This design was run with a modified .lib file in place of the original IHP SG13G2 PDK's. Gate delays, capacitances and power were changed (see the excerpt below), so these are not the results of the original IHP SG13G2. The PDK's .lef, .gds and wire RC files are unchanged.

==> src/rtl/cdb_arbiter_pkg.sv <==
// Shared widths and packet types for the completion-bus arbiter.
// FU results, ROB update packets and CDB broadcast packets all live here.
package cdb_arbiter_pkg;

    localparam int ROBN_W           = 5;
    localparam int PRN_W            = 6;
    localparam int XLEN             = 32;
    localparam int FU_ROB_PACKET_SZ = 2;
    localparam int NUM_FU_CDB       = 8;

    typedef struct packed {
        logic [ROBN_W-1:0] robn;
        logic [PRN_W-1:0]  dest_prn;
        logic [XLEN-1:0]   value;
        logic              branch_taken;
        logic [XLEN-1:0]   target_addr;
    } CDB_REQ;

    typedef struct packed {
        logic              executed;
        logic [ROBN_W-1:0] robn;
        logic              branch_taken;
        logic [XLEN-1:0]   target_addr;
    } FU_ROB_PACKET;

    typedef struct packed {
        logic             valid;
        logic [PRN_W-1:0] dest_prn;
        logic [XLEN-1:0]  value;
    } CDB_PACKET;

endpackage

==> src/rtl/cdb_arbiter_rr_multi_picker.sv <==
// Combinational round-robin picker: selects up to CDB_SZ requesters starting at ptr
// and reports which slot each winner lands in plus the pointer after the last winner.
module rr_multi_picker #(
    parameter int NUM_FU = 8,
    parameter int CDB_SZ = 2,
    localparam int PTR_W = (NUM_FU > 1) ? $clog2(NUM_FU) : 1
) (
    input  logic [NUM_FU-1:0]             req,
    input  logic [PTR_W-1:0]              ptr,
    output logic [NUM_FU-1:0]             grant,
    output logic [CDB_SZ-1:0][PTR_W-1:0]  slot_idx,
    output logic [CDB_SZ-1:0]             slot_vld,
    output logic [PTR_W-1:0]              next_ptr
);

    // Modulo add by compare-and-subtract so NUM_FU need not be a power of two.
    function automatic logic [PTR_W-1:0] wrap_idx(input logic [PTR_W-1:0] base, input int off);
        logic [PTR_W:0] s;
        s = {1'b0, base} + (PTR_W+1)'(off);
        if (s >= (PTR_W+1)'(NUM_FU)) begin
            s = s - (PTR_W+1)'(NUM_FU);
        end else begin
            s = s;
        end
        return s[PTR_W-1:0];
    endfunction

    // Scan from ptr; the k-th valid requester found goes to slot k until slots run out.
    always_comb begin
        int               rank;
        logic [PTR_W-1:0] idx;
        grant    = '0;
        slot_idx = '0;
        slot_vld = '0;
        next_ptr = ptr;
        rank     = 0;
        idx      = '0;
        for (int o = 0; o < NUM_FU; o++) begin
            idx = wrap_idx(ptr, o);
            if (req[idx] && (rank < CDB_SZ)) begin
                grant[idx] = 1'b1;
                for (int k = 0; k < CDB_SZ; k++) begin
                    slot_idx[k] = (k == rank) ? idx : slot_idx[k];
                    slot_vld[k] = slot_vld[k] | (k == rank);
                end
                next_ptr = wrap_idx(idx, 1);
                rank     = rank + 1;
            end else begin
                rank = rank;
            end
        end
    end

endmodule

==> src/rtl/cdb_arbiter.sv <==
// Completion-bus arbiter: round-robin picks up to CDB_SZ FU results per cycle and
// registers them as ROB update and CDB broadcast packets; squash drops the cycle.
module cdb_arbiter
    import cdb_arbiter_pkg::*;
#(
    parameter int NUM_FU = NUM_FU_CDB,
    parameter int CDB_SZ = FU_ROB_PACKET_SZ,
    localparam int PTR_W = (NUM_FU > 1) ? $clog2(NUM_FU) : 1
) (
    input  logic                      clock,
    input  logic                      reset,
    input  logic                      squash,
    input  logic [NUM_FU-1:0]         fu_req_valid,
    input  CDB_REQ [NUM_FU-1:0]       fu_req,
    output logic [NUM_FU-1:0]         fu_grant,
    output FU_ROB_PACKET [CDB_SZ-1:0] fu_rob_packet,
    output CDB_PACKET [CDB_SZ-1:0]    cdb_packet,
    output logic [PTR_W-1:0]          rr_ptr_out
);

    logic [PTR_W-1:0]             r_ptr;
    FU_ROB_PACKET [CDB_SZ-1:0]    r_rob;
    CDB_PACKET [CDB_SZ-1:0]       r_cdb;

    logic [NUM_FU-1:0]            w_req;
    logic [NUM_FU-1:0]            w_grant;
    logic [CDB_SZ-1:0][PTR_W-1:0] w_slot_idx;
    logic [CDB_SZ-1:0]            w_slot_vld;
    logic [PTR_W-1:0]             w_next_ptr;

    // Masking requests here keeps grants low through reset and squash without extra state.
    assign w_req = (reset || squash) ? '0 : fu_req_valid;

    rr_multi_picker #(
        .NUM_FU (NUM_FU),
        .CDB_SZ (CDB_SZ)
    ) u_picker (
        .req      (w_req),
        .ptr      (r_ptr),
        .grant    (w_grant),
        .slot_idx (w_slot_idx),
        .slot_vld (w_slot_vld),
        .next_ptr (w_next_ptr)
    );

    // Output slots reload every cycle; empty slots carry all-zero packets.
    always_ff @(posedge clock) begin
        if (reset) begin
            r_ptr <= '0;
            r_rob <= '0;
            r_cdb <= '0;
        end else if (squash) begin
            r_ptr <= r_ptr;
            r_rob <= '0;
            r_cdb <= '0;
        end else begin
            r_ptr <= (|w_slot_vld) ? w_next_ptr : r_ptr;
            for (int k = 0; k < CDB_SZ; k++) begin
                if (w_slot_vld[k]) begin
                    r_rob[k].executed     <= 1'b1;
                    r_rob[k].robn         <= fu_req[w_slot_idx[k]].robn;
                    r_rob[k].branch_taken <= fu_req[w_slot_idx[k]].branch_taken;
                    r_rob[k].target_addr  <= fu_req[w_slot_idx[k]].target_addr;
                    // A winner without a destination still retires in the ROB but wakes nobody.
                    r_cdb[k].valid        <= (fu_req[w_slot_idx[k]].dest_prn != '0);
                    r_cdb[k].dest_prn     <= fu_req[w_slot_idx[k]].dest_prn;
                    r_cdb[k].value        <= fu_req[w_slot_idx[k]].value;
                end else begin
                    r_rob[k] <= '0;
                    r_cdb[k] <= '0;
                end
            end
        end
    end

    assign fu_grant      = w_grant;
    assign fu_rob_packet = r_rob;
    assign cdb_packet    = r_cdb;
    assign rr_ptr_out    = r_ptr;

endmodule

==> config.mk <==
export PLATFORM = ihp-sg13g2
export DESIGN_NAME = cdb_arbiter
export DESIGN_NICKNAME = d
export VERILOG_FILES = /design/src/rtl/cdb_arbiter_pkg.sv /design/src/rtl/cdb_arbiter_rr_multi_picker.sv /design/src/rtl/cdb_arbiter.sv
export SDC_FILE = /design/constraint.sdc
export NUM_CORES = 1
export LEC_CHECK = 0
export BUFFER_PORTS_ARGS = -buffer_cell sg13g2_buf_2
export CAP_MARGIN = 20
export CORE_MARGIN = 22
export CORE_UTILIZATION = 29
export CTS_CLUSTER_SIZE = 6
export DETAILED_ROUTE_END_ITERATION = 16
export GPL_ROUTABILITY_DRIVEN = 0
export LIB_FILES = /design/modified/sg13g2_stdcell_typ_1p20V_25C.lib
export PLACE_DENSITY = 0.57
export REMOVE_ABC_BUFFERS = 1
export SLEW_MARGIN = 20
export SYNTH_ARGS = -nofsm -noshare
export SYNTH_HDL_FRONTEND = slang
export SYNTH_SLANG_ARGS = --single-unit
==> constraint.sdc <==
create_clock -name clock -period 3.65 [get_ports clock]
set_clock_uncertainty 0.1 [all_clocks]
set_input_delay 0.73 -clock clock [delete_from_list [all_inputs] [get_ports clock]]
set_output_delay 0.73 -clock clock [all_outputs]
set_load 0.1 [all_outputs]
==> ihp-sg13g2_excerpts/config.mk <==
# From ihp-sg13g2/config.mk (excerpt)
# A value set with ?= is a default, which the design's own settings replace.
export DONT_USE_CELLS += \
sg13g2_lgcp_1 \
sg13g2_sighold \
sg13g2_slgcp_1 \
sg13g2_dfrbp_2
export CORE_MARGIN ?= 17.5
export PLACE_DENSITY ?= 0.65
export MIN_ROUTING_LAYER    ?= Metal2
export MAX_ROUTING_LAYER    ?= Metal5
==> ihp-sg13g2_excerpts/tech.lef <==
# From ihp-sg13g2/lef/sg13g2_tech.lef (excerpt)
LAYER Metal1
  TYPE ROUTING ;
  DIRECTION HORIZONTAL ;
  PITCH 0.42 ;
  WIDTH 0.16 ;
END Metal1
LAYER Metal2
  TYPE ROUTING ;
  DIRECTION VERTICAL ;
  PITCH 0.48 ;
  WIDTH 0.20 ;
END Metal2
LAYER Metal3
  TYPE ROUTING ;
  DIRECTION HORIZONTAL ;
  PITCH 0.42 ;
  WIDTH 0.20 ;
END Metal3
LAYER Metal4
  TYPE ROUTING ;
  DIRECTION VERTICAL ;
  PITCH 0.48 ;
  WIDTH 0.20 ;
END Metal4
LAYER Metal5
  TYPE ROUTING ;
  DIRECTION HORIZONTAL ;
  PITCH 0.42 ;
  WIDTH 0.20 ;
END Metal5
# From ihp-sg13g2/lef/sg13g2_stdcell.lef (excerpt)
SITE CoreSite
  CLASS CORE ;
  SIZE 0.48 BY 3.78 ;
END CoreSite
==> ihp-sg13g2_excerpts/setRC.tcl <==
# From ihp-sg13g2/setRC.tcl (excerpt)
# kohm/um and pF/um, for estimates until the routed wires are extracted.
set_layer_rc -layer Metal2 -resistance 2.53519E-03 -capacitance 1.69121E-04
set_layer_rc -layer Metal3 -resistance 1.54329E-03 -capacitance 1.82832E-04
set_layer_rc -layer Metal4 -resistance 6.31424E-04 -capacitance 1.66454E-04
set_layer_rc -layer Metal5 -resistance 6.84051E-04 -capacitance 8.57431E-05
set_wire_rc -signal -resistance 2.07259E-03 -capacitance 1.73072E-04
set_wire_rc -clock -resistance 2.48603E-03 -capacitance 1.44812E-04
==> ihp-sg13g2_excerpts/modified/cells.lib <==
/* modified .lib (not the original values) */
/* An excerpt, not the whole library; the values are the modified ones that the flow read. It holds,
   for a selection of cell families, the type with the most instances after synthesis of run 1. It
   also covers part of the worst setup path after synthesis of run 1. Some of that path's arcs have
   their delay table, with only the index points near the path's slews and loads. Where several
   tables fit an arc's edges, the slowest sets its delay; tables that set no delay on this path are
   left out. The other tables are samples, cut to their first index points. Everything else is left
   out. */
/* /design/modified/sg13g2_stdcell_typ_1p20V_25C.lib (modified) */
library (sg13g2_stdcell_typ_1p20V_25C) {
  delay_model : table_lookup;
  capacitive_load_unit (1,pf);
  leakage_power_unit : "1pW";
  time_unit : "1ns";
  voltage_unit : "1V";
  input_threshold_pct_fall : 50;
  input_threshold_pct_rise : 50;
  nom_voltage : 1.2;
  output_threshold_pct_fall : 50;
  output_threshold_pct_rise : 50;
  slew_lower_threshold_pct_fall : 20;
  slew_lower_threshold_pct_rise : 20;
  slew_upper_threshold_pct_fall : 80;
  slew_upper_threshold_pct_rise : 80;
  power_lut_template (POWER_7x7ds1) {
    variable_1 : input_transition_time;
    variable_2 : total_output_net_capacitance;
  }
  lu_table_template (TIMING_DELAY_7x7ds1) {
    variable_1 : input_net_transition;
    variable_2 : total_output_net_capacitance;
  }
  power_lut_template (passive_POWER_7x1ds1) {
    variable_1 : input_transition_time;
  }
  cell (sg13g2_a21o_2) {
    area : 14.5152;
    pin (X) {
      direction : "output";
      function : "((A1*A2)+B1)";
      max_capacitance : 0.6;
      timing () {
        related_pin : "A2";
        timing_sense : positive_unate;
        timing_type : combinational;
        when : "!B1";
        cell_rise (TIMING_DELAY_7x7ds1) {
          index_1 ("0.174, 0.3294, 0.6408");
          index_2 ("0.001, 0.0468");
          values ( \
            "0.190147, 0.29091", \
            "0.239337, 0.344223", \
            "0.311827, 0.424511" \
          );
        }
      }
    }
    pin (A1) {
      direction : "input";
      capacitance : 0.00310164;
    }
    pin (A2) {
      direction : "input";
      capacitance : 0.00309485;
    }
    pin (B1) {
      direction : "input";
      capacitance : 0.00294093;
    }
  }
  cell (sg13g2_a21oi_1) {
    area : 9.072;
    cell_leakage_power : 190.032;
    pin (Y) {
      direction : "output";
      function : "!((A1*A2)+B1)";
      max_capacitance : 0.3;
    }
    pin (A1) {
      direction : "input";
      capacitance : 0.00322489;
    }
    pin (A2) {
      direction : "input";
      capacitance : 0.00326295;
    }
    pin (B1) {
      direction : "input";
      capacitance : 0.00307977;
    }
  }
  cell (sg13g2_and2_1) {
    area : 9.072;
    cell_leakage_power : 213.296;
    pin (X) {
      direction : "output";
      function : "(A*B)";
      max_capacitance : 0.3;
    }
    pin (A) {
      direction : "input";
      capacitance : 0.00289852;
    }
    pin (B) {
      direction : "input";
      capacitance : 0.00289118;
    }
  }
  cell (sg13g2_and3_1) {
    area : 12.7008;
    pin (X) {
      direction : "output";
      function : "(A*B*C)";
      max_capacitance : 0.3;
      timing () {
        related_pin : "C";
        timing_sense : positive_unate;
        timing_type : combinational;
        cell_fall (TIMING_DELAY_7x7ds1) {
          index_1 ("0.0186, 0.0966");
          index_2 ("0.001, 0.0234");
          values ( \
            "0.075346, 0.139311", \
            "0.117282, 0.18203" \
          );
        }
      }
    }
    pin (A) {
      direction : "input";
      capacitance : 0.00289072;
    }
    pin (B) {
      direction : "input";
      capacitance : 0.00286643;
    }
    pin (C) {
      direction : "input";
      capacitance : 0.00287563;
    }
  }
  cell (sg13g2_buf_1) {
    area : 7.2576;
    cell_leakage_power : 205.19;
    pin (X) {
      direction : "output";
      function : "A";
      max_capacitance : 0.3;
    }
    pin (A) {
      direction : "input";
      capacitance : 0.00187861;
    }
  }
  cell (sg13g2_buf_2) {
    area : 9.072;
    pin (X) {
      direction : "output";
      function : "A";
      max_capacitance : 0.6;
      timing () {
        related_pin : "A";
        timing_sense : positive_unate;
        timing_type : combinational;
        cell_fall (TIMING_DELAY_7x7ds1) {
          index_1 ("0.0186, 0.0966");
          index_2 ("0.001, 0.0468");
          values ( \
            "0.0708153, 0.142179", \
            "0.112901, 0.185773" \
          );
        }
      }
    }
    pin (A) {
      direction : "input";
      capacitance : 0.00217399;
    }
  }
  cell (sg13g2_dfrbpq_1) {
    area : 48.9888;
    cell_leakage_power : 959.77;
    pin (Q) {
      direction : "output";
      function : "IQ";
      max_capacitance : 0.3;
      timing () {
        related_pin : "CLK";
        timing_sense : non_unate;
        timing_type : rising_edge;
        cell_rise (TIMING_DELAY_7x7ds1) {
          index_1 ("0.0186, 0.0966, 0.174");
          index_2 ("0.001, 0.0234, 0.039");
          values ( \
            "0.165691, 0.234849, 0.280764", \
            "0.205516, 0.275284, 0.321322", \
            "0.232725, 0.302365, 0.348391" \
          );
        }
      }
    }
    pin (CLK) {
      direction : "input";
      capacitance : 0.00238192;
      internal_power () {
        rise_power (passive_POWER_7x1ds1) {
          index_1 ("0.0186, 0.0966, 0.174");
          values ( \
            "0.0140294, 0.0135388, 0.0135724" \
          );
        }
      }
    }
    pin (D) {
      direction : "input";
      capacitance : 0.00122087;
    }
    pin (RESET_B) {
      direction : "input";
      capacitance : 0.00437453;
    }
    ff (IQ,IQN) {
      clear : "RESET_B'";
      clocked_on : "CLK";
      next_state : "D";
    }
  }
  cell (sg13g2_inv_1) {
    area : 5.4432;
    cell_leakage_power : 88.2045;
    pin (Y) {
      direction : "output";
      function : "!(A)";
      max_capacitance : 0.3;
      timing () {
        related_pin : "A";
        timing_sense : negative_unate;
        timing_type : combinational;
        cell_rise (TIMING_DELAY_7x7ds1) {
          index_1 ("0.0186, 0.0966");
          index_2 ("0.001, 0.0234, 0.039");
          values ( \
            "0.0289962, 0.119705, 0.180673", \
            "0.0561651, 0.179604, 0.243002" \
          );
        }
      }
    }
    pin (A) {
      direction : "input";
      capacitance : 0.00283878;
    }
  }
  cell (sg13g2_mux2_2) {
    area : 19.9584;
    pin (X) {
      direction : "output";
      function : "(!S*A0)+(S*A1)";
      max_capacitance : 0.6;
      timing () {
        related_pin : "A1";
        timing_sense : positive_unate;
        timing_type : combinational;
        cell_fall (TIMING_DELAY_7x7ds1) {
          index_1 ("0.0186, 0.0966");
          index_2 ("0.001, 0.0468");
          values ( \
            "0.112413, 0.197386", \
            "0.144288, 0.229596" \
          );
        }
      }
    }
    pin (A0) {
      direction : "input";
      capacitance : 0.00274436;
    }
    pin (A1) {
      direction : "input";
      capacitance : 0.00284652;
    }
    pin (S) {
      direction : "input";
      capacitance : 0.00499176;
    }
  }
  cell (sg13g2_mux4_1) {
    area : 38.1024;
    cell_leakage_power : 753.26;
    pin (X) {
      direction : "output";
      function : "(A0*(!S0*!S1))+(A1*(S0*!S1))+(A2*(!S0*S1))+(A3*(S0*S1))";
      max_capacitance : 0.3;
      internal_power () {
        related_pin : "S1";
        rise_power (POWER_7x7ds1) {
          index_1 ("0.0186, 0.0966, 0.174");
          index_2 ("0.001, 0.0234");
          values ( \
            "0.00795702, 0.00827717", \
            "0.00827096, 0.00865873", \
            "0.00856195, 0.00885523" \
          );
        }
      }
    }
    pin (A0) {
      direction : "input";
      capacitance : 0.00275458;
    }
    pin (A1) {
      direction : "input";
      capacitance : 0.00273214;
    }
    pin (A2) {
      direction : "input";
      capacitance : 0.00275324;
    }
    pin (A3) {
      direction : "input";
      capacitance : 0.00281438;
    }
    pin (S0) {
      direction : "input";
      capacitance : 0.00816629;
    }
    pin (S1) {
      direction : "input";
      capacitance : 0.00496787;
    }
  }
  cell (sg13g2_nand2_1) {
    area : 7.2576;
    cell_leakage_power : 114.556;
    pin (Y) {
      direction : "output";
      function : "!(A*B)";
      max_capacitance : 0.3;
      timing () {
        related_pin : "B";
        timing_sense : negative_unate;
        timing_type : combinational;
        cell_rise (TIMING_DELAY_7x7ds1) {
          index_1 ("0.0186, 0.0966");
          index_2 ("0.001, 0.0234, 0.039");
          values ( \
            "0.022772, 0.0776038, 0.114841", \
            "0.0449235, 0.114787, 0.153091" \
          );
        }
      }
      internal_power () {
        related_pin : "B";
        rise_power (POWER_7x7ds1) {
          index_1 ("0.0186, 0.0966, 0.174");
          index_2 ("0.001, 0.0234");
          values ( \
            "0.00187979, 0.00202197", \
            "0.00173278, 0.00189078", \
            "0.00184489, 0.00183136" \
          );
        }
      }
    }
    pin (A) {
      direction : "input";
      capacitance : 0.00300137;
    }
    pin (B) {
      direction : "input";
      capacitance : 0.00309724;
    }
  }
  cell (sg13g2_nor2_1) {
    area : 7.2576;
    cell_leakage_power : 91.2159;
    pin (Y) {
      direction : "output";
      function : "!(A+B)";
      max_capacitance : 0.3;
    }
    pin (A) {
      direction : "input";
      capacitance : 0.00276702;
    }
    pin (B) {
      direction : "input";
      capacitance : 0.00265634;
    }
  }
  cell (sg13g2_nor3_1) {
    area : 9.072;
    pin (Y) {
      direction : "output";
      function : "!(A+B+C)";
      max_capacitance : 0.3;
      timing () {
        related_pin : "C";
        timing_sense : negative_unate;
        timing_type : combinational;
        cell_rise (TIMING_DELAY_7x7ds1) {
          index_1 ("0.0186, 0.0966, 0.174");
          index_2 ("0.001, 0.0234");
          values ( \
            "0.0527712, 0.245667", \
            "0.0767309, 0.273907", \
            "0.0925418, 0.303021" \
          );
        }
      }
    }
    pin (A) {
      direction : "input";
      capacitance : 0.00273999;
    }
    pin (B) {
      direction : "input";
      capacitance : 0.00275026;
    }
    pin (C) {
      direction : "input";
      capacitance : 0.00263787;
    }
  }
  cell (sg13g2_o21ai_1) {
    area : 9.072;
    cell_leakage_power : 139.304;
    pin (Y) {
      direction : "output";
      function : "!((A1+A2)*B1)";
      max_capacitance : 0.3;
      timing () {
        related_pin : "A2";
        timing_sense : negative_unate;
        timing_type : combinational;
        cell_fall (TIMING_DELAY_7x7ds1) {
          index_1 ("0.0186, 0.0966");
          index_2 ("0.001, 0.0234, 0.039");
          values ( \
            "0.0412885, 0.140357, 0.207753", \
            "0.0656939, 0.177178, 0.245445" \
          );
        }
      }
    }
    pin (A1) {
      direction : "input";
      capacitance : 0.00289953;
    }
    pin (A2) {
      direction : "input";
      capacitance : 0.00287292;
    }
    pin (B1) {
      direction : "input";
      capacitance : 0.00276028;
    }
  }
  cell (sg13g2_or2_1) {
    area : 9.072;
    cell_leakage_power : 108.001;
    pin (X) {
      direction : "output";
      function : "(A+B)";
      max_capacitance : 0.3;
      timing () {
        related_pin : "A";
        timing_sense : positive_unate;
        timing_type : combinational;
        cell_rise (TIMING_DELAY_7x7ds1) {
          index_1 ("0.0186, 0.0966");
          index_2 ("0.001, 0.0234");
          values ( \
            "0.0563667, 0.122341", \
            "0.0935304, 0.160028" \
          );
        }
      }
    }
    pin (A) {
      direction : "input";
      capacitance : 0.00234531;
    }
    pin (B) {
      direction : "input";
      capacitance : 0.00218226;
    }
  }
  cell (sg13g2_tiehi) {
    area : 7.2576;
    cell_leakage_power : 62.1307;
    pin (L_HI) {
      direction : "output";
      function : "1";
    }
  }
  cell (sg13g2_xnor2_1) {
    area : 14.5152;
    cell_leakage_power : 282.412;
    pin (Y) {
      direction : "output";
      function : "!(A^B)";
      max_capacitance : 0.3;
      timing () {
        related_pin : "A";
        timing_sense : non_unate;
        timing_type : combinational;
        cell_rise (TIMING_DELAY_7x7ds1) {
          index_1 ("0.0186, 0.0966, 0.174");
          index_2 ("0.001, 0.0234, 0.039");
          values ( \
            "0.0451488, 0.154724, 0.229368", \
            "0.0680084, 0.181424, 0.25637", \
            "0.0822092, 0.204485, 0.280078" \
          );
        }
      }
    }
    pin (A) {
      direction : "input";
      capacitance : 0.00556557;
    }
    pin (B) {
      direction : "input";
      capacitance : 0.00503743;
    }
  }
}
The following results are with the modified .lib, not the original.
* Word-level counts from Yosys, hierarchy flattened
Index checks and enable logic that the tools add are counted.
Word-level totals: register bits after elaboration 159, bits of input ports 619, output and inout bits 167
Operators by class: $add $sub $neg 37, order comparisons 41, equal/unequal tests 7, multiplexer cells 108, bitwise logic cells 24, reduce and logical (&&, ||, !) cells 31
Operator list (count):
- binary-select mux 76 bit (select 3 bit) | 2
- logical NOT 32 bit | 7
- == test 2 x 32 -> 1 bit, first input constant | 6
- < comparator 32 x 3 -> 1 bit, second input constant | 6
- 2-to-1 mux 32 bit | 6
- adder 32 x 2 -> 32 bit, second input constant | 5
- 2-to-1 mux 76 bit | 2
- 2-to-1 mux 3 bit | 39
- 2-to-1 mux 39 bit | 2
- 2-to-1 mux 8 bit | 9
- >= comparator 4 bit, second input constant | 15
- OR 8 bit | 7
- subtractor 3 x 1 -> 3 bit, second input constant | 16
- 2-to-1 mux 6 bit | 7
- < comparator 3 x 4 -> 1 bit, second input constant | 10
- adder 3 x 1 -> 4 bit, second input constant | 9
- binary-select mux 1 bit (select 3 bit) | 8
- demux 1 bit (select 3 bit) | 8
- >= comparator 3 x 1 -> 1 bit, second input constant | 8
- 2-to-1 mux 1 bit | 18
- adder 3 x 3 -> 4 bit, second input constant | 4
- logical AND 1 bit | 15
- 2-to-1 mux 2 bit | 7
- OR 1 bit | 13
- 13 further kinds | 19

* Depth between registers and ports, before layout
Gate-level depths: netlist of run 1.
depth in word-level cells 29, mapped depth 22

* Cells and area by module
Synthesis of run 1 repeated with hierarchy kept, for this count alone.
Unflattened totals: cell total of the unflattened synthesis 1408, area, all modules 29757.5 µm²
Modules (own cells, without submodules):
- cdb_arbiter | instances 1, cells an instance 1068, area an instance 25757.2 µm², sequential area each 7789.2 µm²
- rr_multi_picker | instances 1, cells an instance 340, area an instance 4000.3 µm², sequential area each 0.0 µm²

* Worst setup path before layout of run 1
No wires, ideal clock.
path type input-to-output, start input fu_req_valid[2], end output fu_grant[3], arrival 3181 ps, required time 2820 ps, setup slack -361 ps, stages 15, path buffers 3, cell sequence buf_2 > mux2_2 > and3_1 > a221oi_1 > a21o_2 > buf_8 > and4_1 > o21ai_1 > buf_2 > nand2_1 > nor2_1 > nor3_1 > a21o_1 > o21ai_1 > o21ai_1
Between the ends: word-level cells in the longest chain between the ends 25, elaborated cells on any way between the ends 59, classes of those cells add/sub: 6; order compare: 7; mux: 32; bitwise: 7; reduce/logical: 7
Ends and longest elaborated chain:
- from (decl) | line cdb_arbiter.sv:13 | input logic [NUM_FU-1:0] fu_req_valid,
- 2-to-1 mux 8 bit (*) | line cdb_arbiter.sv:32 | assign w_req = (reset || squash) ? '0 : fu_req_valid;
- binary-select mux 1 bit (select 3 bit) | line cdb_arbiter_rr_multi_picker.sv:40 | if (req[idx] && (rank < CDB_SZ)) begin
- 2-to-1 mux 1 bit (not written as such) | line cdb_arbiter_rr_multi_picker.sv:40
- 2-to-1 mux 1 bit | line cdb_arbiter_rr_multi_picker.sv:40
- < comparator 1 x 2 -> 1 bit | line cdb_arbiter_rr_multi_picker.sv:40
- logical AND 1 bit | line cdb_arbiter_rr_multi_picker.sv:40
- 2-to-1 mux 32 bit | line cdb_arbiter_rr_multi_picker.sv:40
- < comparator 32 x 3 -> 1 bit | line cdb_arbiter_rr_multi_picker.sv:40
- [... 9 more ...]
- logical AND 1 bit | line cdb_arbiter_rr_multi_picker.sv:40
- 2-to-1 mux 32 bit | line cdb_arbiter_rr_multi_picker.sv:40
- < comparator 32 x 3 -> 1 bit | line cdb_arbiter_rr_multi_picker.sv:40
- logical AND 1 bit | line cdb_arbiter_rr_multi_picker.sv:40
- 2-to-1 mux 32 bit | line cdb_arbiter_rr_multi_picker.sv:40
- < comparator 32 x 3 -> 1 bit | line cdb_arbiter_rr_multi_picker.sv:40
- logical AND 1 bit | line cdb_arbiter_rr_multi_picker.sv:40
- 2-to-1 mux 8 bit (*) | line cdb_arbiter_rr_multi_picker.sv:40
- to (decl) | line cdb_arbiter.sv:15 | output logic [NUM_FU-1:0] fu_grant,
Mark *: on every way between the ends. The rest lies on a longest branch, timed or not. The select of a mux whose other input is x is not followed.

* Final worst setup path of run 1
start input fu_req_valid[2], end output fu_grant[5]
Same word-level chain as after synthesis.

* The excerpt's cells in the synthesized netlist of run 1
Cells by type:
- mux4_1 | count 303, total area 11545.0 µm²
- nand2_1 | count 253, total area 1836.2 µm²
- a21oi_1 | count 174, total area 1578.5 µm²
- dfrbpq_1 | count 159, total area 7789.2 µm²
- buf_1 | count 54, total area 391.9 µm²
- buf_2 | count 53, total area 480.8 µm²
- o21ai_1 | count 48, total area 435.5 µm²
- nor2_1 | count 47, total area 341.1 µm²
- and2_1 | count 29, total area 263.1 µm²
- nor3_1 | count 13, total area 117.9 µm²
- inv_1 | count 12, total area 65.3 µm²
- and3_1 | count 7, total area 88.9 µm²
- or2_1 | count 6, total area 54.4 µm²
- xnor2_1 | count 5, total area 72.6 µm²
- mux2_2 | count 2, total area 39.9 µm²
- a21o_2 | count 1, total area 14.5 µm²
- tiehi | count 1, total area 7.3 µm²
- types not in the excerpt (19) | count 324, total area 4990.6 µm²
- total | count 1491, total area 30112.8 µm²

* Slew, load and delay along the worst setup path after synthesis of run 1
No wires, ideal clock.
Launch: path type input-to-output, arrival at the input port 0.7300 ns
Arcs:
- buf_2 | pins A -> X, transitions fall -> fall, slew at the input 0.0000 ns, output load 0.0194 pF, cell delay 0.0892 ns, output arrival 0.8192 ns
- mux2_2 | pins A1 -> X, transitions fall -> fall, slew at the input 0.0485 ns, output load 0.0081 pF, cell delay 0.1379 ns, output arrival 0.9571 ns
- and3_1 | pins C -> X, transitions fall -> fall, slew at the input 0.0428 ns, output load 0.0030 pF, cell delay 0.0940 ns, output arrival 1.0511 ns
- a221oi_1 | pins C1 -> Y, transitions fall -> rise, slew at the input 0.0250 ns, output load 0.0097 pF, cell delay 0.1631 ns, output arrival 1.2142 ns
- a21o_2 | pins A2 -> X, transitions rise -> rise, slew at the input 0.2407 ns, output load 0.0072 pF, cell delay 0.2252 ns, output arrival 1.4394 ns
- buf_8 | pins A -> X, transitions rise -> rise, slew at the input 0.0483 ns, output load 0.0268 pF, cell delay 0.0932 ns, output arrival 1.5327 ns
- and4_1 | pins C -> X, transitions rise -> rise, slew at the input 0.0326 ns, output load 0.0030 pF, cell delay 0.1617 ns, output arrival 1.6944 ns
- o21ai_1 | pins A2 -> Y, transitions rise -> fall, slew at the input 0.0428 ns, output load 0.0021 pF, cell delay 0.0541 ns, output arrival 1.7484 ns
- buf_2 | pins A -> X, transitions fall -> fall, slew at the input 0.0440 ns, output load 0.0121 pF, cell delay 0.1018 ns, output arrival 1.8503 ns
- nand2_1 | pins B -> Y, transitions fall -> rise, slew at the input 0.0377 ns, output load 0.0059 pF, cell delay 0.0411 ns, output arrival 1.8914 ns
- nor2_1 | pins B -> Y, transitions rise -> fall, slew at the input 0.0398 ns, output load 0.0026 pF, cell delay 0.0305 ns, output arrival 1.9219 ns
- nor3_1 | pins C -> Y, transitions fall -> rise, slew at the input 0.0413 ns, output load 0.0151 pF, cell delay 0.1821 ns, output arrival 2.1041 ns
- a21o_1 | pins A2 -> X, transitions rise -> rise, slew at the input 0.2174 ns, output load 0.0064 pF, cell delay 0.2158 ns, output arrival 2.3199 ns
- o21ai_1 | pins A2 -> Y, transitions rise -> fall, slew at the input 0.0568 ns, output load 0.0027 pF, cell delay 0.0613 ns, output arrival 2.3811 ns
- o21ai_1 | pins A2 -> Y, transitions fall -> rise, slew at the input 0.0598 ns, output load 0.1000 pF, cell delay 0.7998 ns, output arrival 3.1810 ns
End of the path: arrival 3.1810 ns, required time 2.8200 ns, setup slack -0.3610 ns

The following results are with the modified .lib, not the original.
==> flow_metrics.tcl, run 1 <==
set metrics [dict create \
    status "finished with violations" \
    violations "max-fanout violations, negative setup slack" \
    fill_cells 6400 \
    vias_per_cell 6.379 \
    synth-seq-cells 159 \
    ys_top_cells_by_area "mux4_1 (38%), dfrbpq_1 (26%), nand2_1 (6.1%), a21oi_1 (5.2%), buf_8 (3.8%)" \
    synth-simple-area-share_pct 13.47 \
    post-place-ws_ps -380.5 \
    cts-root-buf "buf_16" \
    synthCells 1491 \
    final_nets 3429 \
    swShare_pct 38.18 \
    netlist.area_leader.share_pct 38.34 \
    ir_drop_uv 15670 \
    max_freq_ghz 0.2693 \
    clock_latency_ps 340 \
    die-area_um2 134100 \
    grt_pass1_vias 18490 \
    hold-worst-slack_ps 571.1 \
    io_pins 786 \
    layout-drive-gt1-share_pct 37.10 \
    synth_comb_area_leader "multiplexers" \
    multiInputGateArea_um2 19290 \
    fp.dieH_um 366.2 \
    gr-total-overflow 0 \
    power.internal_mw 16.58 \
    port_buffers 785 \
    leakage_nw 4834 \
    worstPathCellList "buf_16, mux2_2, and3_1, a221oi_1, a21o_2, a21oi_2, buf_1, o21ai_1, a22oi_1, nor3_1, a21oi_1, o21ai_1, a22oi_1, o21ai_1, buf_8" \
    wl_per_cell_um 43.59 \
    syn_to_final_growth_pct 40.12 \
    post-synth-top-count-cell "mux4_1" \
    die_width_um 366.2 \
    seq_area_frac_synth_pct 25.87 \
    synth_warnings 1 \
    switchingPower_mw 10.24 \
    yosysTopAreaCell "mux4_1" \
    worstSetupStartpointType "input pin" \
    path_clk_slew_ps 30 \
    max-cap-violations 0 \
    power_mw 26.83 \
    tap_cells 0 \
    crit_slowest_cell "a21o_2" \
    drt_iter0_drc 1162 \
    cts_inserted_buffers 49 \
    vias 17920 \
    reg2reg_slack_ps 250 \
    postLayoutCoreUtil_pct 40.78 \
    rsz0062_at_grt "true" \
    num_rows 85 \
    grtUsageTotal_pct 11.39 \
    synth_area_um2 30110 \
    fin_crit_sh_pct 101.7 \
    place_inst 2726 \
    cpPeakStageDelay_ps 320 \
    tightest_slew_ps 357.4 \
    synth_common_cells "mux4_1 (303), nand2_1 (253), a21oi_1 (174)" \
    postSynthAreaPerCell_um2 20.20 \
    path_class "in2out" \
    hp-class "in2reg" \
    layout_min_cycle_time_ps 3713 \
    setup_viol 4 \
    power.density_nw_per_um2 635.8 \
    ant_nets 0 \
    tritoncts "built" \
    p_clk_share_pct 10.5 \
    fin_ws_ps -63.08 \
    p_comb_share_pct 72.1 \
    critPathRequiredTime_ps 2820 \
    synth-compound-area-share_pct 8.740 \
    diodes 0 \
    hold_violations 0 \
    grt_pass1_wl_um 164900 \
    drt_wl_total_um 122400 \
    arrival_ps 2880 \
    cts_max_level 5 \
    synthMuxAreaShare_pct 41.36 \
    slew_headroom_pct 85.75 \
    cp_max_fo 7 \
    synth_flop_cell "dfrbpq_1" \
    drcViolationCount 0 \
    critPathMostFrequentCell "o21ai_1" \
    critPathCaptureType "output port" \
    synthXorXnorAreaFrac_pct 0.2410 \
    dr.pass1.iters 5 \
    drv_slew 0 \
    coreArea_um2 103500 \
    grt_antenna_before_repair 1 \
    drv_fanout 1 \
    cts-hold-fix-buffers 0 \
    cts_sinks 159 \
    grt_max_degree 17 \
    layoutNonFillerInstCount 2809 \
    regArea_um2 7793 \
    yosysUniqueCellTypes 36 \
    power.share.sequential_pct 17.4 \
    start_util_pct 29.10 \
    ctsLongestPathBuffers 3 \
    hpwl_um 106700 \
]
-- kinds of logic (layout without fill, tap and decap cells) --
family                    Yosys count  count (layout)
other                               1             159
xor gates and xnor gates            5               5
DFF                               159             159
muxes                             353             353
buffers and inverters             210            1370
AOI/OAI and AO/OA                 271             271
and+or+nand+nor                   492             492
-- final cells by class --
| type | instances | share of cell area, % |
|---|---|---|
| Sequential cell | 159 | 18.47 |
| Inverter | 13 | 0.1849 |
| Timing Repair Buffer | 1307 | 27.61 |
| Multi-Input combinational cell | 1121 | 45.72 |
| Tie cell | 159 | 2.735 |
| Clock buffer | 49 | 5.267 |
| Clock inverter | 1 | 0.01290 |
-- per-stage QoR --
| step | area (um2) | TNS [ps] |
|---|---|---|
| global placement | 39190 | -17560 |
| detailed placement | 39190 | -27340 |
| floorplan | 28240 | -2369500 |
| finish | 42200 | -118.7 |
| global route | 42200 | -1013 |
| CTS | 41650 | -24.85 |
-- power by group through the flow --
stage                     logic [mW]  clock network [mW]  registers, mW
final                           19.3                2.83           4.67
after global routing            20.4                2.95           4.70
after CTS                       19.1                2.86           4.67
after detailed placement        18.9                   0           4.69
after global placement          18.8                   0           4.68
after floorplan                 12.2                   0           6.67
-- cells in the final DEF (no fill, tap or decap), types with 8 or more instances in the layout --
cell and n:
a221oi_1 16, a22oi_1 22, o21ai_1 48, nand2b_1 74, and2_1 29, nand3_1 27, dfrbpq_1 157, nand4_1 12
mux4_1 303, nand2_1 250, buf_8 14, buf_4 13, a21oi_2 8, a21oi_1 169, mux2_1 48, nor2_1 40
buf_1 344, buf_2 932, nor3_1 12, buf_16 53, inv_1 12, tiehi 159
-- flip-flops by register name (all words and copies together), names as in the netlist --
name	cells
fu_rob_packet	78
rr_ptr_out	3
cdb_packet	78
-- critical path, delay by kind of cell --
family	cells	cell delay (ps)
AOI/OAI and AO/OA	9	1450
buffers and inverters	3	350
muxes	1	130
and+or+nand+nor	2	220
-- final timing paths --
kind                   start  cells past startpoint              to
min reg2reg    rr_ptr_out[0]                      4   rr_ptr_out[0]
min                    reset                      3   rr_ptr_out[2]
max reg2reg    rr_ptr_out[2]                     19  cdb_packet[20]
max          fu_req_valid[2]                     15     fu_grant[5]
-- routing by layer --
layer   vias up  wire [um]  track usage (%)
Metal2     8581      60760            26.98
Metal4       18       5069           0.3121
Metal5        -        175          0.02555
Metal3      694      56450            19.05
Metal1     8627          -                -
-- timing repair --
action / CTS / global route
cloned: 0 / 0
setup buffers: 12 / 22
gates resized for setup: 24 / 64
hold endpoints to repair: 0 / 0
setup endpoints to repair: 8 / 105
pin swaps: 11 / 23
Power figures use the tool's default switching activity.
==> run 2: changes to the inputs <==
--- a/config.mk
+++ b/config.mk
@@ -5,6 +5,7 @@
 export SDC_FILE = /design/constraint.sdc
 export NUM_CORES = 1
 export LEC_CHECK = 0
+export ABC_CLOCK_PERIOD_IN_PS = 3100
 export BUFFER_PORTS_ARGS = -buffer_cell sg13g2_buf_2
 export CAP_MARGIN = 20
 export CORE_MARGIN = 22
@@ -13,7 +14,7 @@
 export DETAILED_ROUTE_END_ITERATION = 16
 export GPL_ROUTABILITY_DRIVEN = 0
 export LIB_FILES = /design/modified/sg13g2_stdcell_typ_1p20V_25C.lib
-export PLACE_DENSITY = 0.57
+export PLACE_DENSITY = 0.59
 export REMOVE_ABC_BUFFERS = 1
 export SLEW_MARGIN = 20
 export SYNTH_ARGS = -nofsm -noshare
==> constraint.sdc (replaced) <==
create_clock -name clock -period 3.1 [get_ports clock]
set_clock_uncertainty 0.1 [all_clocks]
set_input_delay 0.62 -clock clock [delete_from_list [all_inputs] [get_ports clock]]
set_output_delay 0.62 -clock clock [all_outputs]
set_load 0.1 [all_outputs]
The following results are with the modified .lib, not the original.
==> run 2 against run 1 <==
Net effect:
- the flow still finishes with violations (max-fanout violations, negative setup slack)
- routed wire length grew 4.2%
- die area unchanged
- worst hold slack worse by 110 ps
- critical endpoint is now fu_grant[1]
- via count increased by 6.6%
- non-clock buffer count grew 192
- critical path depth is 2 higher
==> flow_metrics.tcl, run 2 (synthesis gave the netlist of run 1 again) <==
set metrics [dict create \
    coreArea_um2 103500 \
    grt_pass1_vias 18730 \
    diodes 0 \
    max_freq_ghz 0.2837 \
    wl_metal4_um 7666 \
    dr.pass1.iters 5 \
    hold_violations 0 \
    fin_ws_ps -424.5 \
    drcViolationCount 0 \
    layout_min_cycle_time_ps 3525 \
    tritoncts "built" \
    hp-class "in2reg" \
    cpPeakStageDelay_ps 300 \
    ant_nets 0 \
    crit_slowest_cell "a21o_2" \
    cts-root-buf "buf_16" \
    reg2reg_slack_ps -290 \
    num_rows 85 \
    tns_ps -18750 \
    arrival_ps 2800 \
    grt_pass1_wl_um 166800 \
    critPathRequiredTime_ps 2380 \
    final_common_cell "buf_2" \
    worstSetupStartpointType "input pin" \
    path_class "in2out" \
    vias 19100 \
    tightest_slew_ps 388.7 \
    wl_per_cell_um 42.51 \
    fill_cells 5832 \
    final_cell_mix "buf_2 (905), buf_1 (350), mux4_1 (303)" \
    cp_max_fo 6 \
    setup_viol 149 \
    die_width_um 366.2 \
    io_pins 786 \
    slew_headroom_pct 84.50 \
    die-area_um2 134100 \
    fin_crit_sh_pct 113.7 \
    postPlaceCellArea_um2 39690 \
    critPathCaptureType "output port" \
    routed-wl-metal3_um 54610 \
    postLayoutCoreUtil_pct 47.88 \
    grtUsageTotal_pct 11.43 \
    cts_max_level 5 \
    gr-total-overflow 0 \
    syn_to_final_growth_pct 64.54 \
    drv_fanout 1 \
    cts_inserted_buffers 49 \
    hpwl_um 105200 \
    cts-hold-fix-buffers 0 \
    layout-drive-gt1-share_pct 48.05 \
    final_area_um2 49550 \
    path_clk_slew_ps 20 \
    start_util_pct 29.10 \
    status "finished with violations" \
    vias_per_cell 6.366 \
    drv_slew 0 \
    worstPathCellList "buf_2, mux2_2, and3_1, a221oi_1, a21o_2, buf_2, nand4_1, buf_1, nand3_1, nor2_2, nor2_2, buf_8, a21o_1, mux2_1, nand2_1, o21ai_1, buf_8" \
    grt_antenna_before_repair 2 \
    fp.dieH_um 366.2 \
    final_nets 3621 \
    ctsLongestPathBuffers 3 \
    rsz0062_at_grt "true" \
    post-place-ws_ps -723.0 \
    grt_max_degree 17 \
    drt_wl_total_um 127600 \
    top_layer_used "Metal5" \
    port_buffers 785 \
    drt_iter0_drc 1496 \
    violations "max-fanout violations, negative setup slack" \
    max-cap-violations 0 \
    wl_metal2_um 65020 \
    clock_latency_ps 340 \
    cts_sinks 159 \
    tap_cells 0 \
]
==> run 2: cell types whose count changed in the layout (fill, tap and decap cells not counted), sizes merged <==
| cell | before | now |
|---|---|---|
| buf | 1356 | 1548 |
==> run 2: through the flow <==
stage	std cells	hold WS (ps)
finish	3001	459.1
global route	3001	428.8
CTS	2941	380.4
detailed placement	2789	533.8
global placement	2788	507.1
floorplan	1452	576.5
==> run 2: what timing repair did <==
item                                    CTS  global route
gates resized for setup                 357           507
endpoints found under the setup margin  162           165
pin swaps                                48           145
setup buffers                           125            86
==> run 2: area by class of cell <==
type	count	area (um2)	share of cell area, %
Clock buffer	49	2223	4.486
Tie cell	159	1154	2.329
Clock inverter	1	5.443	0.01099
Multi-Input combinational cell	1121	20240	40.84
Sequential cell	159	7795	15.73
Timing Repair Buffer	1499	18050	36.43
Inverter	13	87.09	0.1758
==> run 2: worst paths after layout <==
| path | startpoint | endpoint | cells after the start |
|---|---|---|---|
| worst max-delay path | fu_req_valid[2] | fu_grant[1] | 17 |
| worst min-delay path | reset | rr_ptr_out[0] | 3 |
| worst max register to register | rr_ptr_out[1] | rr_ptr_out[0] | 27 |
| worst min register to register | rr_ptr_out[0] | rr_ptr_out[0] | 5 |
==> run 2: critical path: cells and delay by family <==
kind | cells | cell delay [ps]
compound gates | 4 | 730
buf+inv | 5 | 700
mux | 2 | 230
simple gates | 6 | 530
==> run 2: routing by layer <==
metal	up-vias	GRT usage, %
Metal2	9119	28.21
Metal4	22	0.5287
Metal1	9034	-
Metal5	-	0.05110
Metal3	929	18.00
Power of run 2 is left out: the tool's default activity adds up to more than one toggle a clock period on the data nets, which glitch-free logic cannot reach.
